==> src/rtl/deck_dealer.sv <==
// Captures a shuffled 52-card stream, rejecting out-of-range/duplicate codes, then deals one card per request.
// Deal latency 1 cycle; no backpressure, dealReq is honoured every cycle while READY and ignored otherwise.
module deck_dealer #(
  parameter int DECK_SIZE = 52,
  parameter int CARD_W    = 6
) (
  input  logic              clk,
  input  logic              rst,
  input  logic              loadFlag,
  input  logic [CARD_W-1:0] card,
  input  logic              newDeck,
  input  logic              dealReq,
  output logic [CARD_W-1:0] dealtCard,
  output logic [3:0]        dealtRank,
  output logic [3:0]        dealtPoints,
  output logic              dealValid,
  output logic              deckReady,
  output logic              deckEmpty,
  output logic [5:0]        cardCount,
  output logic              loadErr
);

  typedef enum logic [1:0] {LOAD, READY, EMPTY} state_t;

  localparam logic [CARD_W-1:0] LAST_IDX = CARD_W'(DECK_SIZE - 1);

  state_t                state_q, state_d;
  logic [CARD_W-1:0]     wr_ptr_q, wr_ptr_d;
  logic [CARD_W-1:0]     rd_ptr_q, rd_ptr_d;
  logic [DECK_SIZE-1:0]  seen_q, seen_d;
  logic                  load_err_q, load_err_d;
  logic [CARD_W-1:0]     dealt_card_q, dealt_card_d;
  logic [3:0]            dealt_rank_q, dealt_rank_d;
  logic [3:0]            dealt_points_q, dealt_points_d;
  logic                  deal_valid_q, deal_valid_d;
  logic                  deck_ready_q, deck_ready_d;
  logic                  deck_empty_q, deck_empty_d;
  logic [CARD_W-1:0]     mem_q [DECK_SIZE];
  logic                  mem_we;
  logic                  card_ok;
  logic [CARD_W-1:0]     deal_code;

  // Code % 13 by at most one subtraction of a multiple of 13; rank is 1-based.
  function automatic logic [3:0] rank_of(input logic [CARD_W-1:0] c);
    logic [CARD_W-1:0] r;
    r = c;
    if (r >= CARD_W'(39))      r = r - CARD_W'(39);
    else if (r >= CARD_W'(26)) r = r - CARD_W'(26);
    else if (r >= CARD_W'(13)) r = r - CARD_W'(13);
    return 4'(r) + 4'd1;
  endfunction

  assign card_ok   = (card <= LAST_IDX) && !seen_q[card];
  assign deal_code = mem_q[rd_ptr_q];

  always_comb begin
    state_d        = state_q;
    wr_ptr_d       = wr_ptr_q;
    rd_ptr_d       = rd_ptr_q;
    seen_d         = seen_q;
    load_err_d     = load_err_q;
    dealt_card_d   = dealt_card_q;
    dealt_rank_d   = dealt_rank_q;
    dealt_points_d = dealt_points_q;
    deal_valid_d   = 1'b0;
    deck_ready_d   = deck_ready_q;
    deck_empty_d   = deck_empty_q;
    mem_we         = 1'b0;
    if (newDeck) begin
      state_d      = LOAD;
      wr_ptr_d     = '0;
      rd_ptr_d     = '0;
      seen_d       = '0;
      load_err_d   = 1'b0;
      deck_ready_d = 1'b0;
      deck_empty_d = 1'b0;
    end else begin
      case (state_q)
        LOAD: begin
          if (loadFlag) begin
            if (card_ok) begin
              mem_we       = 1'b1;
              seen_d[card] = 1'b1;
              wr_ptr_d     = wr_ptr_q + CARD_W'(1);
              if (wr_ptr_q == LAST_IDX) begin
                state_d      = READY;
                deck_ready_d = 1'b1;
              end
            end else begin
              load_err_d = 1'b1;
            end
          end
        end
        READY: begin
          if (dealReq) begin
            dealt_card_d   = deal_code;
            dealt_rank_d   = rank_of(deal_code);
            dealt_points_d = (rank_of(deal_code) > 4'd10) ? 4'd10 : rank_of(deal_code);
            deal_valid_d   = 1'b1;
            rd_ptr_d       = rd_ptr_q + CARD_W'(1);
            if (rd_ptr_q == LAST_IDX) begin
              state_d      = EMPTY;
              deck_ready_d = 1'b0;
              deck_empty_d = 1'b1;
            end
          end
        end
        default: ;
      endcase
    end
  end

  always_ff @(posedge clk or negedge rst) begin
    if (!rst) begin
      state_q        <= LOAD;
      wr_ptr_q       <= '0;
      rd_ptr_q       <= '0;
      seen_q         <= '0;
      load_err_q     <= 1'b0;
      dealt_card_q   <= '0;
      dealt_rank_q   <= '0;
      dealt_points_q <= '0;
      deal_valid_q   <= 1'b0;
      deck_ready_q   <= 1'b0;
      deck_empty_q   <= 1'b0;
    end else begin
      state_q        <= state_d;
      wr_ptr_q       <= wr_ptr_d;
      rd_ptr_q       <= rd_ptr_d;
      seen_q         <= seen_d;
      load_err_q     <= load_err_d;
      dealt_card_q   <= dealt_card_d;
      dealt_rank_q   <= dealt_rank_d;
      dealt_points_q <= dealt_points_d;
      deal_valid_q   <= deal_valid_d;
      deck_ready_q   <= deck_ready_d;
      deck_empty_q   <= deck_empty_d;
    end
  end

  // Deck contents are only meaningful behind wrPtr, so the store needs no reset.
  always_ff @(posedge clk) begin
    if (mem_we) mem_q[wr_ptr_q] <= card;
  end

  assign dealtCard   = dealt_card_q;
  assign dealtRank   = dealt_rank_q;
  assign dealtPoints = dealt_points_q;
  assign dealValid   = deal_valid_q;
  assign deckReady   = deck_ready_q;
  assign deckEmpty   = deck_empty_q;
  assign cardCount   = 6'(wr_ptr_q - rd_ptr_q);
  assign loadErr     = load_err_q;

endmodule

==> config.mk <==
export PLATFORM = ihp-sg13g2
export DESIGN_NAME = deck_dealer
export DESIGN_NICKNAME = d
export VERILOG_FILES = /design/src/rtl/deck_dealer.sv
export SDC_FILE = /design/constraint.sdc
export NUM_CORES = 1
export LEC_CHECK = 0
export ABC_CLOCK_PERIOD_IN_PS = 1920
export BUFFER_PORTS_ARGS = -buffer_cell sg13g2_buf_4
export CAP_MARGIN = 5
export CORE_ASPECT_RATIO = 1.1
export CORE_MARGIN = 25
export CORE_UTILIZATION = 30
export DETAILED_ROUTE_END_ITERATION = 6
export GPL_TIMING_DRIVEN = 0
export PLACE_DENSITY_LB_ADDON = 0.1
export SETUP_SLACK_MARGIN = 0.3
export SLEW_MARGIN = 20
export SYNTH_ARGS = -nofsm -noshare
export SYNTH_HDL_FRONTEND = slang
export SYNTH_SLANG_ARGS = --single-unit
==> constraint.sdc <==
create_clock -name clk -period 1.92 [get_ports clk]
set_input_delay 0.192 -clock clk [delete_from_list [all_inputs] [get_ports clk]]
set_output_delay 0.192 -clock clk [all_outputs]
set_load 0.01 [all_outputs]
Word-level counts from Yosys, hierarchy flattened
Memories as Yosys holds them, arrays and structs flattened.
Cells that the tools add are included.
{ "word_totals": {"ram_bits": 312, "n_memories": 1, "regBits": 84, "out_inout_bits": 24, "inputBits": 11, "word_cells": 107} }
{ "classes": {"order_cmp": 7, "add_sub_neg": 7, "mux": 53, "bitwise": 2, "eq_ne": 9, "n_reduce_logical": 17} }
{ "mem_list": {"columns": ["name", "depth", "word_bits", "rd", "rd_clocked_by_memory_dff", "write_ports", "line_no", "rtl"], "rows": [
  ["mem_q", 52, 6, 1, 0, 1, "38", "logic [CARD_W-1:0] mem_q [DECK_SIZE];"]
]} }
{ "op_table": {"columns": ["operator", "n"], "rows": [
  ["$mux 52", 4],
  ["$or 52x52->52", 1],
  ["$mux 6", 7],
  ["$mux 4", 7],
  ["$mux 1", 25],
  ["$ne 3x3->1 const B", 5],
  ["$add 6x1->6 const B", 2],
  ["$eq 6x6->1 const B", 2],
  ["$mux 2", 6],
  ["$reduce_and 3->1", 4],
  ["$reduce_bool 2->1", 6],
  ["$sub 4x4->4 const B", 2],
  ["$lt 6x7->1 const B", 1],
  ["$bmux 1 s6", 1],
  ["$demux 1 s6", 1],
  ["$ge 6x1->1 const B", 1],
  ["$ge 6x4->1 const B", 1],
  ["$ge 6x5->1 const B", 1],
  ["$ge 6x6->1 const B", 1],
  ["$le 6x6->1 const B", 1],
  ["$reduce_and 6->1", 1],
  ["$sub 6x6->6", 1],
  ["$add 4x1->4 const B", 1],
  ["$gt 4x4->1 const B", 1],
  ["11 further kinds", 12]
]} }

Logic depth before layout (Yosys ltp)
Gate-level depths: netlist of run 1.
An unclocked memory read counts as a cell.
{ "logic_depth": {"depth_word": 11, "depth_mapped": 17, "ltp_nobuf": 10} }

Worst setup path before layout of run 1
OpenSTA, ideal clock, no wires.
{ "synth_path": {"path_kind": "input to register", "from": "input card[0]", "to": "memory mem_q[40][2]", "path_slack_ns": 0.018, "t_arrival_ns": 1.779, "stages": 15, "setup_time_ns": 0.122, "cell_sequence": "buf_8 -> buf_16 -> mux2_1 -> mux4_1 -> nor2_2 -> mux4_1 -> or2_1 -> nand3b_1 -> buf_4 -> buf_16 -> or2_1 -> buf_8 -> nor3_1 -> buf_4 -> mux2_1"} }
{ "synth_via": {"elab_chain_len": 10, "elab_cells_between_ends": 11} }
{ "synth_lines": {"columns": ["item", "line_no", "rtl"], "rows": [
  ["start, declared", "10", "input logic [CARD_W-1:0] card,"],
  ["$bmux 1 s6", "53", "assign card_ok = (card <= LAST_IDX) && !seen_q[card];"],
  ["$mux 1 (implied by the code)", "53", null],
  ["$logic_not 1->1", "53", null],
  ["$logic_and 1x1->1 (*)", "53", null],
  ["$mux 1 (*)", "81", "if (card_ok) begin"],
  ["$mux 1 (*)", "80", "if (loadFlag) begin"],
  ["$mux 1 (*)", "78", "case (state_q)"],
  ["$mux 1 (*)", "69", "if (newDeck) begin"],
  ["$mux 1 (*)", "143", "if (mem_we) mem_q[wr_ptr_q] <= card;"],
  ["$mux 1 (implied by the code) (*)", "143", null],
  ["end, declared", "38", null]
]} }
Every way passes the cells marked *; elsewhere a longest branch is shown, timed or not. The select of a mux whose other input is x is not followed.

Worst setup path in the final report of run 1
{ "layout_path": {"from": "register rd_ptr_q[1]", "to": "register dealt_rank_q[3] (netlist: dealtRank[3])"} }
{ "layout_via": {"elab_chain_len": 9, "elab_cells_between_ends": 14} }
{ "layout_lines": {"columns": ["item", "line_no", "rtl"], "rows": [
  ["start, declared", "29", "logic [CARD_W-1:0] rd_ptr_q, rd_ptr_d;"],
  ["start signal, assigned", "129", "rd_ptr_q <= rd_ptr_d;"],
  ["$mem_v2 52x6 (*)", null, null],
  ["$ge 6x4->1 or $sub 4x4->4 (tied branches)", "49", "else if (r >= CARD_W'(13)) r = r - CARD_W'(13);"],
  ["$mux 4", "49", null],
  ["$mux 4", "48", "else if (r >= CARD_W'(26)) r = r - CARD_W'(26);"],
  ["$mux 4 (*)", "47", "if (r >= CARD_W'(39)) r = r - CARD_W'(39);"],
  ["$mux 4 (*)", "95", "if (dealReq) begin"],
  ["$mux 4 (*)", "78", null],
  ["$mux 4 (*)", "69", null],
  ["$add 4x1->4 (*)", "50", "return 4'(r) + 4'd1;"],
  ["end signal, assigned", "133", "dealt_rank_q <= dealt_rank_d;"],
  ["end, declared", "33", "logic [3:0] dealt_rank_q, dealt_rank_d;"]
]} }
Marked as above.
A chain may end at the register's enable or synchronous reset.

==> out/results.tsv, run 1 <==
stage	metric	value	unit
outcome	status	finished with violations	
outcome	failing checks	negative setup slack	
critical_path	most used cell, CP	buf_16	
die	Tapcell Cnt	0	
hold_path	worst hold start	dealReq	
route	DR vias/cell	6.141	
sta	Final Cycle Share	131.0	%
sta	final hold violations	0	
critical_path	CP arrival	2.68	ns
synthesis	most frequent cells after synthesis	394 x dfrbpq_1, 247 x mux2_1, 164 x o21ai_1, 139 x nand2_1, 83 x mux4_1	
route	Iter 0 DRT Violations	820	
die	die height	416.1	um
route	Detail Route Antenna Nets	0	
placed_design	DP Wirelength	77.94	mm
global_routing	largest net degree at the start of global routing	9	
cts	Hold-fix buffers, CTS	0	
critical_path	critical path, cell by cell	buf_8 > buf_16 > buf_16 > buf_16 > buf_16 > buf_1 > mux4_1 > mux2_1 > a221oi_1 > a221oi_1 > buf_4 > buf_8 > buf_2 > xnor2_1 > a221oi_1 > mux2_1 > a21oi_1	
global_routing	GRT Residual Overflow	0	
route	via count	14890	
final_layout	Area Growth Syn to Fin	36.26	%
placed_design	Port-buffer cells	27	
route	routed len/inst	42.68	um
job	number of max-cap violations	0	
die	CORE AREA	120500	um^2
final_layout	nets@finish	2431	
placed_design	Final Wtd Congestion	0.4601	
synthesis	Synth area leader	dfrbpq_1	
power	LEAKAGE	4839	nW
sta	final setup vio count	375	
synthesis	dominant synthesized flop cell	dfrbpq_1	
sta	Clock Skew	0.009542	ns
final_layout	layout cell share with drive strength beyond 1	23.71	%
hold_path	Hold Crit Depth	3	
critical_path	Critical Path RT	2.09	ns
cts	CTS tree	built	
critical_path	CP max stage delay	0.31	ns
hold_path	Hold EP	state_q[1]	
sta	max-fanout violation count	0	
critical_path	slowest CP cell	a221oi_1	
final_layout	Antenna Cells	0	
critical_path	crit-path max FO	8	
global_routing	global-route wire length before repair	140.9	mm
cts	Longest Clk Path Bufs	3	
placed_design	DP Area	40990	um^2
global_routing	gr usage total	8.232	%
synthesis	Mapped Avg Cell Area	21.47	um^2
synthesis	Synth Instances	1703	
global_routing	initial antenna violation count	0	
sta	actual slew at the worst max-slew pin	0.4988	ns
synthesis	FF+latch count, synth	394	
cts	clock root buffer	buf_16	
cts	Clock Sinks	394	
synthesis	Ys Warns	1	
critical_path	CP Class	reg2reg	
cts	worst skew pair latency	0.30	ns
cts	clock-pin slew on the worst setup and hold paths	0.03	ns
sta	unrepaired setup endpoints after global routing	true	
critical_path	CP Buf/Inv Count	9	
global_routing	number of global-route vias before repair	15620	
route	residual DRC count	0	
critical_path	worst r2r dst	dealtRank[3]	
route	Detailed Route WL	103.5	mm
sta	minimum clock period	2.515	ns
critical_path	Top delay family on crit path	compound AO/OA/AOI/OAI gates	
critical_path	FF-to-FF path depth	17	
power	Final Total Pwr	21.20	mW
die	initial core utilization	30.33	%
sta	Slew Limit Fails	0	
critical_path	Worst setup EP type	register	
synthesis	Yosys top cell area share	52.79	%
critical_path	Reg2Reg Setup Slack	-0.60	ns
final_layout	Finished Cell Area	49820	um^2
cts	H-tree Lvls	3	
die	die width	382.9	um
die	# IOs	35	
synthesis	synth top area cells	dfrbpq_1 53%, mux2_1 12%, mux4_1 8.6%, o21ai_1 4.1%, nand2_1 2.8%	
power	pwr dens	425.6	nW/um^2
synthesis	sequential fraction of the synthesis area	52.79	%
power	worst vdd ir	6.380	mV
cts	clock buffers created by TritonCTS	59	
sta	Rel. slew slack	80.11	%
route	DR pass1 iterations	5	
sta	min setup slack post-route	-0.5955	ns
sta	FMAX	0.3975	GHz
synthesis	post-synth cell types	38	
die	die footprint	159300	um^2
die	site row count	96	
critical_path	CP Launch Type	register	
synthesis	post-synthesis cell area	36560	um^2
hold_path	worst hold path type	in2reg	
synthesis	count leader, synth	dfrbpq_1	
critical_path	FF-to-FF Start	rd_ptr_q[1]	
[report_power, final]
part / internal [mW] / total, mW / switching, mW
combinational: 1.14 / 2.18 / 1.04
sequential: 11.3 / 11.4 / 0.0601
clock: 4.99 / 7.63 / 2.64
[metal layers]
metal	track usage (%)	wire (um)
Metal2	19.56	53660
Metal3	13.73	47310
Metal4	0.2191	2483
Metal5	0	37
[cell usage in the layout (no fill, tap or decap), drive strengths merged]
cell type	instances
a21oi	33
nor2	84
a22oi	16
nand2	139
nand4	15
and3	4
inv	26
dfrbpq	394
buf	615
nor4	4
or3	2
tiehi	312
a221oi	14
nand3b	12
o21ai	164
a21o	12
and4	4
and2	23
mux2	247
nor3	43
nand2b	76
nor2b	22
nand3	49
or2	7
or4	1
xnor2	19
mux4	83
xor2	5
[timing repair]
action / CTS / global route
resized for setup: 248 / 280
pin swaps: 33 / 48
endpoints found under the setup margin: 391 / 393
setup buffers: 76 / 92
cloned: 0 / 0
[stage by stage]
| stage | utilization [%] | hold WS [ns] | std cells | setup TNS, ns | setup WS [ns] |
|---|---|---|---|---|---|
| 2_1_floorplan | - | 0.2613 | 2014 | 0 | 0.05664 |
| 3_3_place_gp | 33.10 | 0.2711 | 2041 | -88.35 | -0.5557 |
| 3_5_place_dp | 34.00 | 0.2747 | 2191 | -415.34 | -2.058 |
| 4_1_cts | 38.67 | 0.02301 | 2333 | -100.82 | -0.5561 |
| 5_1_grt | 41.33 | 0.04245 | 2425 | -138.15 | -0.7623 |
| 6_report | 41.33 | 0.09393 | 2425 | -101.52 | -0.5955 |
[flip-flops by register name (all words and copies together), names as in the netlist]
register	flops
mem_q	312
seen_q	52
dealtCard	6
rd_ptr_q	6
wr_ptr_q	6
dealtRank	4
dealtPoints	3
state_q	2
dealValid	1
deckEmpty	1
loadErr	1
[worst max path at each step]
| stage | start | to | slack (ns) | depth (start not counted) |
|---|---|---|---|---|
| 3_3_place_gp | rd_ptr_q[1] | dealtPoints[2] | -0.56 | 14 |
| 4_1_cts | rd_ptr_q[1] | dealtPoints[2] | -0.56 | 18 |
| 2_1_floorplan | card[0] | mem_q[42][2] | 0.06 | 15 |
| 3_5_place_dp | rd_ptr_q[1] | dealtPoints[2] | -2.06 | 19 |
| 6_report | rd_ptr_q[1] | dealtRank[3] | -0.60 | 17 |
| 5_1_grt | rd_ptr_q[0] | dealtRank[3] | -0.76 | 21 |
[worst reg2reg max path, delay by kind of cell (launching register included)]
family	cells	stage delay (ns)
multiplexers	3	0.53
buffers and inverters	9	0.77
XOR/XNOR	1	0.13
flip-flops	1	0.18
AO/OA/AOI/OAI	4	0.78
[cell families (layout without fill, tap and decap cells)]
group	count (synthesis)	after routing	synth area share [%]
flops	394	394	52.79
compound gates	239	239	6.336
simple gates	485	485	11.58
mux	330	330	20.91
xor+xnor	24	24	0.9528
buf+inv	230	641	7.409
other cells	1	312	0.01985
[area by class of cell]
| class | instances | area [um^2] |
|---|---|---|
| fill | 7121 | 70720 |
| inverter | 26 | 206.8 |
| clock buffer | 66 | 2994 |
| tie | 312 | 2264 |
| timing repair buffer | 345 | 6503 |
| multi-input combinational | 1078 | 15170 |
| buffer | 204 | 3377 |
| sequential | 394 | 19300 |
(Power assumes the default switching activity.)
==> inputs of run 2 (changes only) <==
--- a/config.mk
+++ b/config.mk
@@ -10,11 +10,12 @@
 export CAP_MARGIN = 5
 export CORE_ASPECT_RATIO = 1.1
 export CORE_MARGIN = 25
-export CORE_UTILIZATION = 30
+export CORE_UTILIZATION = 25
 export DETAILED_ROUTE_END_ITERATION = 6
 export GPL_TIMING_DRIVEN = 0
 export PLACE_DENSITY_LB_ADDON = 0.1
 export SETUP_SLACK_MARGIN = 0.3
+export SKIP_LAST_GASP = 1
 export SLEW_MARGIN = 20
 export SYNTH_ARGS = -nofsm -noshare
 export SYNTH_HDL_FRONTEND = slang
==> out/results.tsv, run 2 (same netlist as run 1, synthesis figures left out) <==
stage	metric	value	unit	change
sta	Final Cycle Share	140.7	%	+9.7 points
die	initial core utilization	25.32	%	-5.0 points
outcome	failing checks	negative setup slack		
power	P_sw	3.807	mW	+1.9%
critical_path	crit-path max FO	8		unchanged
sta	max-fanout violation count	0		unchanged
critical_path	FF-to-FF path depth	30		+13
cts	Clock Sinks	394		unchanged
die	die width	414.6	um	+8.3%
die	site row count	105		+9.4%
final_layout	Reg area	19310	um^2	about the same
global_routing	global-route wire length before repair	149.4	mm	+6.0%
cts	H-tree Lvls	3		unchanged
placed_design	Port-buffer cells	27		unchanged
critical_path	CP Class	in2reg		
route	Detailed Route WL	109.6	mm	+5.9%
route	Iter 0 DRT Violations	820		unchanged
route	routed len/inst	45.19	um	+5.9%
final_layout	Area Growth Syn to Fin	36.10	%	
critical_path	most used cell, CP	buf_1		
cts	clock buffers created by TritonCTS	59		unchanged
global_routing	initial antenna violation count	1		+1
route	Detail Route Antenna Nets	0		unchanged
sta	actual slew at the worst max-slew pin	0.5874	ns	+0.08862 ns
sta	final hold violations	0		unchanged
sta	FMAX	0.3703	GHz	-6.9%
sta	min setup slack post-route	-0.7808	ns	-0.1853 ns
critical_path	CP max stage delay	0.22	ns	-0.09 ns
final_layout	FILL cells	9045		+27%
route	via count	15050		+1.0%
final_layout	max reg flops	312		unchanged
outcome	status	finished with violations		
critical_path	CP Launch Type	input port		
placed_design	DP Wirelength	82.24	mm	+5.5%
critical_path	FF-to-FF Start	seen_q[21]		
sta	unrepaired setup endpoints after global routing	true		
cts	Hold-fix buffers, CTS	0		unchanged
die	CORE AREA	144400	um^2	+20%
die	Tapcell Cnt	0		unchanged
sta	final setup vio count	376		+0.27%
sta	minimum clock period	2.701	ns	+0.1853 ns
cts	clock root buffer	buf_16		
placed_design	Final Wtd Congestion	0.4592		-0.20%
hold_path	Hold EP	state_q[1]		
power	Comb pwr share	10.5	%	+0.2 points
die	die footprint	187000	um^2	+17%
global_routing	largest net degree at the start of global routing	9		unchanged
power	LEAKAGE	6320	nW	+31%
sta	Rel. slew slack	76.57	%	-3.5 points
hold_path	worst hold path type	in2reg		
global_routing	GRT Residual Overflow	0		unchanged
critical_path	slowest CP cell	buf_1		
final_layout	area of the multi-input gates	15140	um^2	-0.23%
final_layout	final instance count without filler cells	2425		unchanged
global_routing	gr usage total	7.529	%	-0.70 points
final_layout	layout cell share with drive strength beyond 1	23.31	%	-0.40 points
final_layout	Top reg by flops	mem_q		
cts	worst skew pair latency	0.31	ns	about the same
critical_path	Worst setup EP type	register		
sta	Clock Skew	0.008068	ns	-0.001473 ns
route	DR vias/cell	6.205		+1.0%
final_layout	commonest non-fill, non-tap cell in the layout	dfrbpq_1		
hold_path	Hold Crit Depth	3		unchanged
power	internal power	17.51	mW	+0.27%
power	switching share of power	17.86	%	+0.23 points
job	number of max-cap violations	0		unchanged
power	Clock Power Share	36.1	%	about the same
power	Flop pwr share	53.4	%	-0.3 points
final_layout	nets@finish	2430		-0.041%
final_layout	Regs by FF count	mem_q x312, seen_q x52		
power	Final Total Pwr	21.32	mW	+0.55%
placed_design	DP Area	40980	um^2	about the same
critical_path	Critical Path RT	2.10	ns	about the same
hold_path	worst hold start	dealReq		
critical_path	Reg2Reg Setup Slack	-0.73	ns	-0.13 ns
final_layout	Finished Cell Area	49760	um^2	-0.11%
final_layout	most frequent cells in the layout	392 x dfrbpq_1, 312 x tiehi, 240 x mux2_1, 218 x buf_1, 164 x o21ai_1		
die	# IOs	35		unchanged
route	DR pass1 iterations	5		unchanged
die	die height	451.1	um	+8.4%
placed_design	placed insts	2190		-0.046%
power	worst vdd ir	13.70	mV	+110%
critical_path	CP arrival	2.88	ns	+0.20 ns
cts	CTS tree	built		
route	residual DRC count	0		unchanged
critical_path	worst r2r dst	loadErr		
power	pwr dens	428.4	nW/um^2	+0.67%
global_routing	number of global-route vias before repair	15880		+1.6%
cts	Longest Clk Path Bufs	3		unchanged
sta	Slew Limit Fails	0		unchanged
cts	clock-pin slew on the worst setup and hold paths	0.03	ns	about the same
==> run 2: cell count changes in the layout (fill, tap and decap cells not counted), moves of 4 or more <==
| cell | before | now |
|---|---|---|
| buf_2 | 43 | 39 |
| nand2_1 | 50 | 63 |
| nand2_2 | 89 | 76 |
| buf_8 | 110 | 115 |
==> run 2: metrics by stage <==
step / utilization [%] / worst slack (ns) / hold WS (ns) / TNS (ns)
2_1_floorplan: - / 0.05664 / 0.2613 / 0
3_3_place_gp: 27.63 / -0.6848 / 0.2703 / -142.21
3_5_place_dp: 28.38 / -2.259 / 0.2759 / -462.69
4_1_cts: 32.65 / -0.5779 / 0.0004167 / -107.52
5_1_grt: 34.46 / -0.9431 / 0.01188 / -143.47
6_report: 34.46 / -0.7808 / 0.08017 / -113.33
==> run 2: repair_timing <==
item,in CTS,in global routing
gates resized for setup,273,256
setup buffers,114,54
setup endpoints to repair,393,399
pin swaps,37,62
hold endpoints to repair,0,0
==> run 2: power by group through the flow <==
stage          logic [mW]  registers [mW]  clock network [mW]
3_5_place_dp         1.51            11.5                   0
6_report             2.24            11.4                7.69
5_1_grt              2.40            11.4                8.09
2_1_floorplan        1.02            11.5                   0
4_1_cts              1.99            11.4                7.78
3_3_place_gp         1.45            11.5                   0
==> run 2: per-layer routing <==
layer	vias to the layer above	share of wire (%)	global-route usage, %	wire length (um)
Metal3	298	44	12.13	48540
Metal5	-	0.32	0.07629	351
Metal2	7222	53	18.13	57590
Metal1	7514	-	-	-
Metal4	14	2.8	0.3624	3090
==> run 2: critical path: cells and delay by family <==
family / cells / cell delay [ns]
buffers and inverters: 26 / 1.92
AOI/OAI and AO/OA: 6 / 0.69
and+or+nand+nor: 1 / 0.08
==> run 2: area by class of cell <==
class	count	share of cell area (%)
timing repair buffer	344	12.91
multi-input combinational	1078	30.42
antenna	1	0.01094
clock buffer	66	6.016
tie	312	4.550
buffer	204	6.899
inverter	26	0.4011
sequential	394	38.80
==> run 2: worst max path at each step <==
stage	startpoint	to	slack (ns)	depth (start not counted)
6_report	card[2]	loadErr	-0.78	33
5_1_grt	seen_q[22]	loadErr	-0.94	30
4_1_cts	rd_ptr_q[1]	dealtPoints[2]	-0.58	17
3_5_place_dp	rd_ptr_q[1]	dealtPoints[2]	-2.26	19
3_3_place_gp	rd_ptr_q[0]	dealtPoints[2]	-0.68	14
2_1_floorplan	card[0]	mem_q[42][2]	0.06	15
==> inputs of run 3 (changes only) <==
--- a/config.mk
+++ b/config.mk
@@ -11,6 +11,7 @@
 export CORE_ASPECT_RATIO = 1.1
 export CORE_MARGIN = 25
 export CORE_UTILIZATION = 25
+export CTS_BUF_LIST = sg13g2_buf_2 sg13g2_buf_4 sg13g2_buf_8
 export DETAILED_ROUTE_END_ITERATION = 6
 export GPL_TIMING_DRIVEN = 0
 export PLACE_DENSITY_LB_ADDON = 0.1
==> out/results.tsv, run 3 (same netlist as run 1, synthesis figures left out) <==
stage	metric	value	unit	change
power	pwr dens	379.5	nW/um^2	-11%
placed_design	placed insts	2190		unchanged
global_routing	number of global-route vias before repair	15940		+0.37%
sta	min setup slack post-route	-0.6534	ns	+0.1274 ns
cts	clock-pin slew on the worst setup and hold paths	0.04	ns	about the same
critical_path	CP Buf/Inv Count	8		-69%
die	die footprint	187000	um^2	unchanged
die	die width	414.6	um	unchanged
placed_design	DP Area	40980	um^2	unchanged
route	Metal2 WL	57.47	mm	-0.20%
final_layout	Top reg by flops	mem_q		
final_layout	Regs by FF count	mem_q x312, seen_q x52		
sta	Slew Limit Fails	0		unchanged
critical_path	most used cell, CP	buf_2		
sta	max-fanout violation count	0		unchanged
route	Iter 0 DRT Violations	797		-2.8%
sta	unrepaired setup endpoints after global routing	true		
sta	minimum clock period	2.573	ns	-0.1274 ns
route	via count	14980		-0.47%
critical_path	critical path launch point	rd_ptr_q[3]		
die	CORE AREA	144400	um^2	unchanged
critical_path	Top delay family on crit path	buffers and inverters		
critical_path	worst r2r dst	dealtRank[1]		
die	site row count	105		unchanged
die	initial core utilization	25.32	%	unchanged
sta	Clock Skew	0.01475	ns	+0.006679 ns
cts	Longest Clk Path Bufs	3		unchanged
job	number of max-cap violations	0		unchanged
placed_design	Port-buffer cells	27		unchanged
power	worst vdd ir	5.224	mV	-62%
sta	Final Cycle Share	134.0	%	-6.6 points
critical_path	critical path, cell by cell	buf_2 > buf_4 > buf_2 > buf_2 > buf_2 > nand4_1 > nand4_1 > a221oi_1 > buf_4 > buf_16 > buf_1 > and2_2 > a21oi_2 > mux2_1 > nor2_2 > o21ai_1 > a22oi_1		
cts	Clock Sinks	394		unchanged
final_layout	Area Growth Syn to Fin	32.00	%	
cts	CTS tree	built		
route	residual DRC count	0		unchanged
critical_path	CP Class	reg2reg		
sta	Rel. slew slack	76.27	%	-0.30 points
critical_path	Worst setup EP type	register		
critical_path	CP arrival	2.78	ns	-0.10 ns
outcome	status	finished with violations		
final_layout	Finished Cell Area	48260	um^2	-3.0%
critical_path	slowest CP cell	a221oi_1		
cts	clock buffers created by TritonCTS	59		unchanged
power	LEAKAGE	6370	nW	+0.79%
critical_path	FF-to-FF path depth	17		-43%
route	Detailed Route WL	109.0	mm	-0.56%
die	Tapcell Cnt	0		unchanged
critical_path	crit-path max FO	8		unchanged
sta	final setup vio count	376		unchanged
sta	setup TNS after final layout	-119.09	ns	-5.758 ns
placed_design	DP Wirelength	82.24	mm	unchanged
final_layout	commonest non-fill, non-tap cell in the layout	dfrbpq_1		
global_routing	gr usage total	7.514	%	-0.015 points
cts	H-tree Lvls	3		unchanged
cts	clock root buffer	buf_8		
final_layout	most frequent cells in the layout	392 x dfrbpq_1, 312 x tiehi, 241 x mux2_1, 200 x buf_1, 185 x buf_8		
critical_path	CP max stage delay	0.36	ns	+0.14 ns
global_routing	GRT Residual Overflow	0		unchanged
critical_path	CP Launch Type	register		
outcome	failing checks	negative setup slack		
hold_path	Hold EP	loadErr		
route	DR vias/cell	6.215		+0.15%
placed_design	dpl ws	-2.259	ns	unchanged
final_layout	layout cell share with drive strength beyond 1	23.33	%	about the same
die	# IOs	35		unchanged
sta	final hold violations	0		unchanged
hold_path	worst hold start	loadFlag		
hold_path	Hold Crit Depth	5		+2
final_layout	FILL cells	9143		+1.1%
route	Metal3 wire length	48.26	mm	-0.59%
global_routing	global-route wire length before repair	149.2	mm	-0.11%
route	DR pass1 iterations	5		unchanged
global_routing	initial antenna violation count	1		unchanged
route	Metal4 WL	2.919	mm	-5.5%
sta	FMAX	0.3886	GHz	+4.9%
cts	worst skew pair latency	0.34	ns	+0.03 ns
sta	actual slew at the worst max-slew pin	0.5950	ns	+0.007555 ns
final_layout	max reg flops	312		unchanged
final_layout	final instance count without filler cells	2410		-0.62%
critical_path	FF-to-FF Start	rd_ptr_q[3]		
global_routing	largest net degree at the start of global routing	9		unchanged
die	die height	451.1	um	unchanged
critical_path	Critical Path RT	2.12	ns	+0.02 ns
route	routed len/inst	45.21	um	about the same
route	Detail Route Antenna Nets	0		unchanged
critical_path	Reg2Reg Setup Slack	-0.65	ns	+0.08 ns
placed_design	Final Wtd Congestion	0.4592		unchanged
final_layout	nets@finish	2411		-0.78%
hold_path	worst hold path type	in2reg		
-- run 3: metrics by stage --
| step | power (mW) | utilization [%] | hold WS [ns] |
|---|---|---|---|
| final | 18.31 | 33.42 | 0.1201 |
| after global routing | 18.87 | 33.42 | 0.06767 |
| after CTS | 18.21 | 32.41 | 0.05221 |
| after detailed placement | 12.99 | 28.38 | 0.2759 |
| after global placement | 12.92 | 27.63 | 0.2703 |
| after floorplan | 12.48 | - | 0.2613 |
-- run 3: how the worst max path moves through the flow --
stage | slack [ns] | end | cells past startpoint
after floorplan | 0.06 | mem_q[42][2] | 15
after global placement | -0.68 | dealtPoints[2] | 14
after detailed placement | -2.26 | dealtPoints[2] | 19
after CTS | -0.60 | dealtPoints[2] | 17
after global routing | -0.77 | dealtPoints[2] | 17
final | -0.65 | dealtRank[1] | 17
-- run 3: worst min-delay path: stages --
cell     delay (ns)
buf_4          0.06
inv_1          0.03
nor3_1         0.04
o21ai_1        0.04
a21oi_1        0.06
-- run 3: layout make-up --
class	count	area, um^2	area share (%)
Antenna cell	1	5.443	0.01128
Buffer	204	3378	7.000
Clock buffer	65	1533	3.177
Clock inverter	5	29.03	0.06015
Inverter	26	188.7	0.3910
Multi-Input combinational cell	1078	15130	31.35
Sequential cell	394	19310	40.00
Tie cell	312	2264	4.692
Timing Repair Buffer	325	6427	13.32
-- run 3: metal layers --
| metal | GRT usage (%) | vias to the layer above | part of all wire, % |
|---|---|---|---|
| Metal4 | 0.2662 | 8 | 2.7 |
| Metal3 | 12.17 | 298 | 44 |
| Metal5 | 0.07629 | - | 0.29 |
| Metal2 | 18.10 | 7183 | 53 |
| Metal1 | - | 7488 | - |
-- run 3: power breakdown --
part	switching (mW)	internal, mW	total, mW
Combinational	1.05	1.14	2.19
Clock	2.26	2.50	4.76
Sequential	0.0571	11.3	11.4
Total	3.37	14.9	18.3
-- run 3: repair_timing --
| item | 4_1_cts | 5_1_grt |
|---|---|---|
| hold endpoints to repair | 1 | 0 |
| resized for setup | 401 | 121 |
| setup endpoints to repair | 393 | 393 |
| setup buffers | 120 | 28 |
| pin swaps | 46 | 38 |
| hold buffers | 1 | 0 |
